===== config.mk =====
export PLATFORM = ihp-sg13g2
export DESIGN_NAME = pipe_hazard_sched
export DESIGN_NICKNAME = d
export VERILOG_FILES = /design/src/rtl/pipe_pkg.sv /design/src/rtl/hazard_cmp.sv /design/src/rtl/pipe_hazard_sched.sv
export SDC_FILE = /design/constraint.sdc
export NUM_CORES = 1
export LEC_CHECK = 0
export BUFFER_PORTS_ARGS = -buffer_cell sg13g2_buf_2
export CAP_MARGIN = 20
export CORE_MARGIN = 17
export CORE_UTILIZATION = 32
export CTS_CLUSTER_DIAMETER = 50
export DETAILED_ROUTE_END_ITERATION = 8
export HOLD_SLACK_MARGIN = 0.03
export SYNTH_ARGS = -nofsm -noshare
export SYNTH_HDL_FRONTEND = slang
export SYNTH_SLANG_ARGS = --single-unit

===== constraint.sdc =====
create_clock -name clk -period 1.2 [get_ports clk]
set_input_delay 0 -clock clk [delete_from_list [all_inputs] [get_ports clk]]
set_output_delay 0 -clock clk [all_outputs]
set_load 0.1 [all_outputs]

===== src/rtl/pipe_pkg.sv =====
// Shared types and constants for the 5-stage pipeline interlock scheduler.
package pipe_pkg;

  localparam logic [4:0] REG_ZERO = 5'd0;

  localparam int unsigned S_EX      = 0;
  localparam int unsigned S_MEM     = 1;
  localparam int unsigned S_WB      = 2;
  localparam int unsigned NUM_SLOTS = 3;

  typedef struct packed {
    logic       v;
    logic       we;
    logic [4:0] dst;
  } slot_t;

  localparam slot_t SLOT_EMPTY = '{v: 1'b0, we: 1'b0, dst: REG_ZERO};

  // A slot only matters if it holds a real instruction that writes a non-$0 register.
  function automatic logic slot_live(slot_t s);
    return s.v && s.we && (s.dst != REG_ZERO);
  endfunction

endpackage


===== src/rtl/hazard_cmp.sv =====
// Compares one source register address against one shadow slot.
module hazard_cmp
  import pipe_pkg::*;
(
  input  slot_t      slot,
  input  logic [4:0] addr,
  output logic       hit
);

  assign hit = slot_live(slot) && (addr == slot.dst);

endmodule


===== src/rtl/pipe_hazard_sched.sv =====
// RAW interlock scheduler: tracks EX/MEM/WB destinations and stalls ID on a dependency.
module pipe_hazard_sched
  import pipe_pkg::*;
#(
  parameter bit          WB_BYPASS = 1'b1,
  parameter int unsigned CNT_W     = 16,
  parameter int unsigned MAX_STALL = 3
) (
  input  logic             clk,
  input  logic             rst,
  input  logic             id_valid,
  input  logic [4:0]       id_src_addr,
  input  logic [4:0]       id_tar_addr,
  input  logic             id_uses_src,
  input  logic             id_uses_tar,
  input  logic [4:0]       id_dst_addr,
  input  logic             id_reg_write,
  output logic             stall,
  output logic             bubble,
  output logic [CNT_W-1:0] stall_cnt,
  output logic [CNT_W-1:0] retire_cnt,
  output logic             err
);

  localparam int unsigned     RUN_W   = $clog2(MAX_STALL + 2);
  localparam logic [RUN_W-1:0] RUN_MAX = RUN_W'(MAX_STALL);
  localparam logic [RUN_W-1:0] RUN_TOP = RUN_W'(MAX_STALL + 1);

  slot_t                slot_q [NUM_SLOTS];
  logic [NUM_SLOTS-1:0] src_hit;
  logic [NUM_SLOTS-1:0] tar_hit;
  logic [NUM_SLOTS-1:0] stage_en;
  logic                 src_haz;
  logic                 tar_haz;
  logic [CNT_W-1:0]     stall_cnt_q;
  logic [CNT_W-1:0]     retire_cnt_q;
  logic [RUN_W-1:0]     run_q;
  logic                 err_q;

  for (genvar s = 0; s < NUM_SLOTS; s++) begin : g_cmp
    hazard_cmp u_src_cmp (
      .slot (slot_q[s]),
      .addr (id_src_addr),
      .hit  (src_hit[s])
    );
    hazard_cmp u_tar_cmp (
      .slot (slot_q[s]),
      .addr (id_tar_addr),
      .hit  (tar_hit[s])
    );
  end

  always_comb begin
    stage_en        = '1;
    // With write-before-read in the RF, WB results are already visible to ID.
    stage_en[S_WB]  = ~WB_BYPASS;
    src_haz = id_valid && id_uses_src && (id_src_addr != REG_ZERO) && (|(src_hit & stage_en));
    tar_haz = id_valid && id_uses_tar && (id_tar_addr != REG_ZERO) && (|(tar_hit & stage_en));
    stall   = (src_haz || tar_haz) && !rst;
  end

  assign bubble     = stall;
  assign stall_cnt  = stall_cnt_q;
  assign retire_cnt = retire_cnt_q;
  assign err        = err_q;

  always_ff @(posedge clk) begin
    if (rst) begin
      for (int i = 0; i < NUM_SLOTS; i++) begin
        slot_q[i] <= SLOT_EMPTY;
      end
      stall_cnt_q  <= '0;
      retire_cnt_q <= '0;
      run_q        <= '0;
      err_q        <= 1'b0;
    end else begin
      slot_q[S_WB]  <= slot_q[S_MEM];
      slot_q[S_MEM] <= slot_q[S_EX];
      if (stall) begin
        slot_q[S_EX] <= SLOT_EMPTY;
      end else begin
        slot_q[S_EX] <= '{v: id_valid, we: id_reg_write, dst: id_dst_addr};
      end

      if (stall && (stall_cnt_q != '1)) begin
        stall_cnt_q <= stall_cnt_q + 1'b1;
      end
      if (slot_q[S_WB].v && (retire_cnt_q != '1)) begin
        retire_cnt_q <= retire_cnt_q + 1'b1;
      end

      // Run counter saturates one past the limit so it can never wrap back into range.
      if (stall) begin
        if (run_q != RUN_TOP) begin
          run_q <= run_q + 1'b1;
        end
        if (run_q >= RUN_MAX) begin
          err_q <= 1'b1;
        end
      end else begin
        run_q <= '0;
      end
    end
  end

endmodule

==> results of run 1 <==
[report_power, final]
part | switching, mW | internal [mW] | total (mW)
clock network | 0.398 | 0.308 | 0.706
logic | 0.105 | 0.0927 | 0.198
registers | 0.0131 | 2.32 | 2.33
[through the flow]
step | area [um2] | std cells | TNS (ns) | hold slack, ns
after floorplan | 5550 | 350 | -3.56 | 0.0865
after global placement | 6500 | 454 | -3.63 | 0.150
after detailed placement | 6500 | 454 | -3.65 | 0.150
after CTS | 7000 | 493 | -4.54 | 0.0570
after global routing | 7180 | 500 | -7.41 | 0.0520
final | 7180 | 500 | -5.22 | 0.0709
[worst paths after layout]
path | from | to | slack [ns] | cells after the start
worst min register to register | err | err | 0.31 | 2
worst max-delay path | slot_q[0][3] | stall_cnt[8] | -0.25 | 9
worst max register to register | slot_q[0][3] | stall_cnt[8] | -0.25 | 9
worst min-delay path | rst | slot_q[0][1] | 0.07 | 4
[layout by cell type, fill, tap and decap left out, types with 6 or more instances in the layout]
cell type	n
nor2b_1	20
nor3_1	12
o21ai_1	8
a21oi_2	11
nor3_2	6
dfrbpq_2	37
mux2_1	13
xnor2_1	12
xor2_1	17
dlygate4sd3_1	8
buf_4	11
nor4_2	9
nor2_2	6
buf_2	65
nand2_1	15
buf_8	8
inv_1	21
nand3_1	9
dfrbpq_1	14
tiehi	51
buf_1	63
or2_1	7
nand4_1	8
nor2_1	30
and2_1	11
[Yosys cell counts, types with 2 or more instances]
| master | instances | area share (%) |
|---|---|---|
| xor2_1 | 17 | 4.9 |
| buf_1 | 9 | 1.3 |
| xnor2_1 | 12 | 3.5 |
| a22oi_1 | 2 | 0.44 |
| inv_1 | 16 | 1.7 |
| mux2_1 | 13 | 4.7 |
| nor4_1 | 11 | 2.4 |
| nand2b_1 | 3 | 0.55 |
| and3_1 | 2 | 0.51 |
| and2_1 | 11 | 2.0 |
| o21ai_1 | 8 | 1.5 |
| nand2_1 | 15 | 2.2 |
| nor2_1 | 36 | 5.2 |
| a21oi_1 | 16 | 2.9 |
| nor2b_1 | 21 | 3.8 |
| a221oi_1 | 5 | 1.5 |
| nor3_1 | 17 | 3.1 |
| nand4_1 | 8 | 1.7 |
| and4_1 | 2 | 0.58 |
| or2_1 | 7 | 1.3 |
| buf_2 | 2 | 0.36 |
| dfrbpq_1 | 51 | 50 |
| nand3_1 | 9 | 1.6 |
[timing repair]
item	in CTS	in global routing
resized for setup	14	20
pin swaps	25	28
hold buffers	8	0
setup endpoints to repair	31	42
setup buffers	17	7
hold endpoints to repair	9	0
[metal layers]
layer / wire length, um / GRT usage, %
Metal4: 65 / 0
Metal3: 4170 / 8.12
Metal2: 6220 / 15.2
Metal5: 0 / 0
[layout make-up]
| cell class | instances | share of cell area, % |
|---|---|---|
| clock buffer | 11 | 2.02 |
| clock inverter | 5 | 0.379 |
| inverter | 16 | 1.21 |
| multi-input combinational | 220 | 35.0 |
| sequential | 51 | 35.7 |
| tie | 51 | 5.16 |
| timing repair buffer | 146 | 20.5 |
[registers in the layout (all words and copies together) (netlist names)]
register and count:
err 1, run_q 3, stall_cnt 16, retire_cnt 16
slot_q 15
[critical path, cell delays in order, from the launching register on]
cell and delay [ns]:
dfrbpq_2 0.21, buf_2 0.08, xor2_1 0.12, nor4_2 0.16
a22oi_1 0.10, buf_2 0.10, or3_1 0.19, buf_8 0.12
a21oi_2 0.07, mux2_1 0.17
[cells by family (layout without fill, tap and decap cells)]
family	Yosys count	count (layout)	synth area share [%]
simple gates	146	146	26.3
flops	51	51	50.1
compound gates	32	32	6.51
xor+xnor	29	29	8.44
buf+inv	28	178	3.71
mux	13	13	4.73
other cells	1	51	0.146
==> impl_metrics.tcl, run 1 <==
set metrics [dict create \
    drtIter0Drc 123 \
    startpoint_type "flip-flop" \
    ir_drop_v 0.00632 \
    finClkSkew_ns 0.00778 \
    p_per_area_nw_per_um2 451 \
    area_growth_pct 44.0 \
    port_buffers 55 \
    max_freq_mhz 691 \
    via_per_inst 4.97 \
    grt_pass1_vias 2538 \
    pre_cts_slack_ns -0.164 \
    ys.warnings.count 1 \
    post-route-period-util_pct 121 \
    cts_root_buffer "buf_4" \
    ys_types 30 \
    ant_nets 0 \
    seq_area_frac_synth_pct 50.1 \
    crit_required_ns 1.32 \
    hold_class "in -> reg" \
    drc 0 \
    placementRows 32 \
    htree_levels 3 \
    hpwl_mm 7.91 \
    crit_path_end_kind "flip-flop" \
    multi_input_area_um2 2510 \
    layout_min_cycle_time_ns 1.45 \
    synth.avg_cell_area_um2 16.6 \
    relSlewSlack_pct 91.2 \
    path_clk_slew_ns 0.06 \
    final_nets 516 \
    grt_usage_pct 5.61 \
    gp_congestion 0.534 \
    num_vias 2483 \
    tap_cells 0 \
    worstPathArrival_ns 1.57 \
    die-area_um2 25200 \
    wl_per_cell_um 20.9 \
    firstDrtPassIters 4 \
    synth_seq_cells 51 \
    antenna_found_initial 0 \
    path_max_fanout 8 \
    worst-slew-pin-transition_ns 0.221 \
    cts_tree "done" \
    insertion_delay_ns 0.24 \
    globalRoute.totalOverflow 0 \
    cap_violations 0 \
    rsz0062_at_grt "true" \
    initial_core_util_pct 33.2 \
    die_w_um 159 \
    leakage_nw 531 \
    grt_pass1_wl_mm 16.3 \
    numCtsBuffers 9 \
    grt_max_degree 9 \
    fill_cells 892 \
    die_h_um 159 \
    synthFlopType "dfrbpq_1" \
    drive_gt1_share_pct 31.6 \
    total_power_mw 3.24 \
    slew_violations 0 \
    regArea_um2 2570 \
    core_um2 15000 \
    drv_fanout 0 \
    finalHoldViolations 0 \
    antenna_cells 0 \
    setup_viol 29 \
    clock_sinks 51 \
    num_io_pins 56 \
    clockBufferDepth 2 \
    postLayoutCoreUtil_pct 47.7 \
    violations "setup timing" \
    drt-total-wl_mm 10.5 \
    outcome "finished, violations left" \
    critPathKind "reg -> reg" \
    synthesis.area_um2 4990 \
    synthCells 300 \
    setup_ws_ns -0.246 \
]
Power figures use the tool's default switching activity.
==> run 2: changes to the inputs <==
Settings changed: CORE_MARGIN 17 to default.
==> run 2 against run 1 <==
  * The flow still finishes with violations (setup timing)
  * Utilization grew 0.58 points
  * Sequential share of layout area shrank 0.55 points
  * Largest power group unchanged
  * Cell area grew 1.2%
  * Clock-buffer cell count fell by 1
  * Die area up 1.3%
  * First-iteration DRC count is 9.8% higher
  * Critical endpoint is now stall_cnt[4]
  * Final cell count increased by 0.80%
  * Combinational power about the same
  * Worst setup slack improved by 0.029 ns
  * Clock skew is 0.0017 ns lower
  * Non-clock buffer count grew 5
  * Clock power fell by 3.5%
==> impl_metrics.tcl, run 2 (synthesized netlist as in run 1, its figures left out) <==
set metrics [dict create \
    outcome "finished, violations left" \
    violations "setup timing" \
    area_growth_pct 45.7 \
    insertion_delay_ns 0.23 \
    port_buffers 55 \
    grt_max_degree 9 \
    grt_pass1_wl_mm 16.1 \
    holdPathStages 3 \
    num_io_pins 56 \
    worst-slew-pin-transition_ns 0.226 \
    post-route-period-util_pct 118 \
    critPathKind "reg -> reg" \
    numCtsBuffers 9 \
    wl_per_cell_um 20.8 \
    die_h_um 160 \
    wl_metal3_mm 4.01 \
    grt_pass1_vias 2452 \
    crit_path_end_kind "flip-flop" \
    hold_class "in -> reg" \
    drv_fanout 0 \
    drtIter0Drc 135 \
    final_common_cell "buf_1" \
    leakage_nw 523 \
    finalHoldViolations 0 \
    clock_sinks 51 \
    setup_viol 32 \
    num_vias 2505 \
    r2r-end "stall_cnt[4]" \
    worstHoldStart "rst" \
    final_nets 521 \
    postLayoutCoreUtil_pct 48.3 \
    tap_cells 0 \
    slew_violations 0 \
    fill_cells 896 \
    rr_worst_depth 9 \
    finClkSkew_ns 0.00603 \
    placementRows 32 \
    crit_required_ns 1.31 \
    initial_core_util_pct 33.2 \
    startpoint_type "flip-flop" \
    crit_family "simple AND/OR/NAND/NOR gates" \
    slowest_delay_ns 0.21 \
    ir_drop_v 0.00616 \
    cts_tree "done" \
    cap_violations 0 \
    p_per_area_nw_per_um2 441 \
    total_power_mw 3.21 \
    relSlewSlack_pct 91.0 \
    drt-total-wl_mm 10.5 \
    worstPathArrival_ns 1.53 \
    globalRoute.totalOverflow 0 \
    layout_common_cells "69 x buf_1, 61 x buf_2, 51 x tiehi" \
    gp_congestion 0.539 \
    firstDrtPassIters 4 \
    hpwl_mm 7.81 \
    antenna_cells 0 \
    core_um2 15000 \
    reg2reg_slack_ns -0.22 \
    setup_ws_ns -0.218 \
    die-area_um2 25500 \
    crit_buf_inv 3 \
    antenna_found_initial 0 \
    via_per_inst 4.97 \
    clockBufferDepth 2 \
    wl_metal4_um 152 \
    cts_root_buffer "buf_4" \
    layout_min_cycle_time_ns 1.42 \
    worst_path_max_delay_cell "dfrbpq_2" \
    wl_metal2_mm 6.34 \
    path_max_fanout 8 \
    rsz0062_at_grt "true" \
    crit_chain "buf_1 -> or2_1 -> a221oi_1 -> a22oi_1 -> buf_2 -> or3_1 -> buf_8 -> a21oi_2 -> mux2_1" \
    regToRegStartpoint "slot_q[0][11]" \
    drc 0 \
    drive_gt1_share_pct 31.0 \
    ant_nets 0 \
    htree_levels 3 \
    die_w_um 160 \
    max_freq_mhz 705 \
    grt_usage_pct 5.41 \
    path_clk_slew_ns 0.05 \
    min_to "stall_cnt[12]" \
]
run 2: cell types whose count changed in the layout (fill, tap and decap cells not counted), sizes merged:
| cell | delta |
|---|---|
| dlygate4sd3 | -1 |
| buf | +5 |
run 2: cell type report:
cell class,count,area [um2],area share [%]
Clock buffer,10,138,1.90
Clock inverter,5,27.2,0.375
Sequential cell,51,2560,35.2
Multi-Input combinational cell,220,2550,35.2
Tie cell,51,370,5.09
Inverter,16,87.1,1.20
Timing Repair Buffer,151,1530,21.1
run 2: how the worst max path moves through the flow:
stage | cells after the start | slack [ns] | from | to
6_report | 9 | -0.22 | slot_q[0][11] | stall_cnt[4]
5_1_grt | 9 | -0.32 | slot_q[0][1] | stall
4_1_cts | 9 | -0.19 | slot_q[0][4] | stall_cnt[1]
3_5_place_dp | 8 | -0.17 | slot_q[0][4] | stall_cnt[4]
3_3_place_gp | 7 | -0.16 | slot_q[0][0] | stall_cnt[5]
2_1_floorplan | 7 | -0.22 | retire_cnt[3] | retire_cnt[15]
run 2: what timing repair did:
| action | CTS | global route |
|---|---|---|
| hold buffers | 7 | 0 |
| gates cloned | 0 | 0 |
| endpoints found under the hold margin | 7 | 0 |
| setup buffers | 9 | 18 |
| pin swaps | 18 | 23 |
| setup endpoints to repair | 29 | 45 |
| gates resized for setup | 13 | 23 |
run 2: through the flow:
step | setup TNS (ns) | hold WS [ns] | worst slack (ns) | cells | area (um2)
3_5_place_dp | -3.89 | 0.151 | -0.170 | 456 | 6510
4_1_cts | -3.79 | 0.0440 | -0.187 | 486 | 6940
2_1_floorplan | -3.56 | 0.0865 | -0.221 | 350 | 5550
6_report | -5.13 | 0.0568 | -0.218 | 504 | 7260
3_3_place_gp | -3.74 | 0.151 | -0.158 | 456 | 6510
5_1_grt | -8.87 | 0.0442 | -0.320 | 504 | 7260
run 2: report_power, final:
group | total, mW | switching, mW | internal (mW)
clock | 0.681 | 0.382 | 0.299
sequential | 2.33 | 0.0117 | 2.32
combinational | 0.195 | 0.104 | 0.0901
run 2: worst min-delay path, cell delays in order:
cell     delay [ns]
buf_2          0.10
nor2b_1        0.05
mux2_1         0.10
run 2: layer usage:
metal	share of wire [%]	up-vias	track usage, %
Metal5	0	-	0
Metal4	1.4	0	0.0533
Metal3	38	39	7.62
Metal2	60	1050	14.9
Metal1	-	1416	-
==> run 3: changes to the inputs <==
Settings changed: BUFFER_PORTS_ARGS -buffer_cell sg13g2_buf_2 to default, CORE_MARGIN from default to 35, DONT_BUFFER_PORTS from default to 1.
==> run 3 against run 2 <==
  * The run ends with hold timing, setup timing unresolved
  * Worst hold slack got worse by 0.23 ns
  * Register-to-register slack barely moved
  * Clock skew decreased by 0.00082 ns
  * Global-route usage is 1.5 points lower
  * Sequential share of layout area grew 2.2 points
  * Utilization shrank 2.6 points
  * Critical path type unchanged
==> impl_metrics.tcl, run 3 (synthesized netlist as in run 1, its figures left out) <==
set metrics [dict create \
    cts_tree "done" \
    finalInstanceArea_um2 6870 \
    firstDrtPassIters 4 \
    setup_ws_ns -0.216 \
    port_buffers 0 \
    placed_area_um2 5990 \
    multi_input_area_um2 2510 \
    drt-total-wl_mm 11.3 \
    hold_class "in -> reg" \
    antenna_cells 0 \
    drc 0 \
    wl_metal4_um 218 \
    finalHoldViolations 38 \
    antenna_found_initial 0 \
    setup_viol 26 \
    tap_cells 0 \
    htree_levels 3 \
    die_h_um 195 \
    grt_usage_pct 3.93 \
    globalRoute.totalOverflow 0 \
    grt_pass1_wl_mm 17.0 \
    worst-slew-pin-transition_ns 0.546 \
    finClkSkew_ns 0.00521 \
    core_um2 15000 \
    ir_drop_v 0.00667 \
    placementRows 32 \
    numCtsBuffers 9 \
    drive_gt1_share_pct 22.5 \
    wl_per_cell_um 24.4 \
    initial_core_util_pct 33.2 \
    rsz0062_at_grt "true" \
    cap_violations 0 \
    violations "hold timing, setup timing" \
    crit_chain "or2_1 -> a221oi_1 -> a22oi_1 -> buf_2 -> or3_1 -> buf_8 -> a21oi_2 -> mux2_1" \
    path_max_fanout 8 \
    regArea_um2 2570 \
    fill_cells 920 \
    max_freq_mhz 706 \
    leakage_nw 541 \
    final_common_cell "buf_1" \
    clock_sinks 51 \
    num_vias 2417 \
    worstPathArrival_ns 1.54 \
    startpoint_type "flip-flop" \
    gp_congestion 0.520 \
    final_nets 479 \
    post-route-period-util_pct 118 \
    crit_required_ns 1.32 \
    die-area_um2 38000 \
    whs_ns -0.176 \
    grt_max_degree 61 \
    finalSetupTns_ns -4.11 \
    slew_violations 0 \
    area_growth_pct 37.9 \
    p_per_area_nw_per_um2 463 \
    ant_nets 0 \
    die_w_um 195 \
    insertion_delay_ns 0.24 \
    cts_root_buffer "buf_4" \
    critPathKind "reg -> reg" \
    clockBufferDepth 2 \
    wl_metal2_mm 6.31 \
    drtIter0Drc 82 \
    num_io_pins 56 \
    worst_path_max_delay_cell "dfrbpq_2" \
    cts_hold_buffers 25 \
    outcome "finished, violations left" \
    grt_pass1_vias 2450 \
    drv_fanout 0 \
    layout_common_cells "65 x buf_1, 51 x tiehi, 39 x dfrbpq_2" \
    via_per_inst 5.22 \
    wl_metal3_mm 4.76 \
    crit_path_end_kind "flip-flop" \
    hpwl_mm 8.64 \
    path_clk_slew_ns 0.05 \
    relSlewSlack_pct 78.2 \
    layout_min_cycle_time_ns 1.42 \
    slowest_delay_ns 0.21 \
]
run 3: area by class of cell:
cell class	count	share of cell area [%]
clock buffer	11	2.11
clock inverter	5	0.396
inverter	16	1.27
multi-input combinational	220	36.6
sequential	51	37.4
tie	51	5.38
timing repair buffer	109	16.9
run 3: path summary, 6_finish.rpt:
| kind | slack, ns | depth (start not counted) | from | endpoint |
|---|---|---|---|---|
| worst min-delay path | -0.18 | 1 | rst | stall_cnt[0] |
| worst max-delay path | -0.22 | 8 | slot_q[0][11] | stall_cnt[7] |
| worst max register to register | -0.22 | 8 | slot_q[0][11] | stall_cnt[7] |
| worst min register to register | 0.29 | 2 | err | err |
run 3: per-stage QoR:
step                      worst slack (ns)  util, %  power (mW)  hold WS [ns]  cells
after floorplan                     -0.221        -        2.46        0.0865    350
after global placement              -0.141     39.8        2.46        0.0879    408
after detailed placement            -0.220     39.8        2.46        0.0879    408
after CTS                           -0.182     44.5        3.20        -0.161    456
after global routing                -0.286     45.7        3.29        -0.184    463
final                               -0.216     45.7        3.18        -0.176    463
run 3: what timing repair did:
item / 4_1_cts / 5_1_grt
endpoints found under the hold margin: 51 / 38
endpoints found under the setup margin: 35 / 40
setup buffers: 7 / 7
pin swaps: 23 / 25
resized for setup: 12 / 22
run 3: routing by layer:
metal / GRT usage [%] / share of wire [%]
Metal2: 9.93 / 56
Metal3: 6.18 / 42
Metal4: 0 / 1.9
Metal5: 0 / 0
run 3: report_power, final:
group | switching, mW | internal [mW]
combinational | 0.0660 | 0.0851
sequential | 0.0147 | 2.32
clock | 0.383 | 0.308
total | 0.463 | 2.72
run 3: critical path, delay by kind of cell (launching register included):
kind	cells	cell delay, ns
AOI/OAI and AO/OA	3	0.37
and+or+nand+nor	2	0.32
buffers and inverters	2	0.23
DFF	1	0.21
muxes	1	0.17
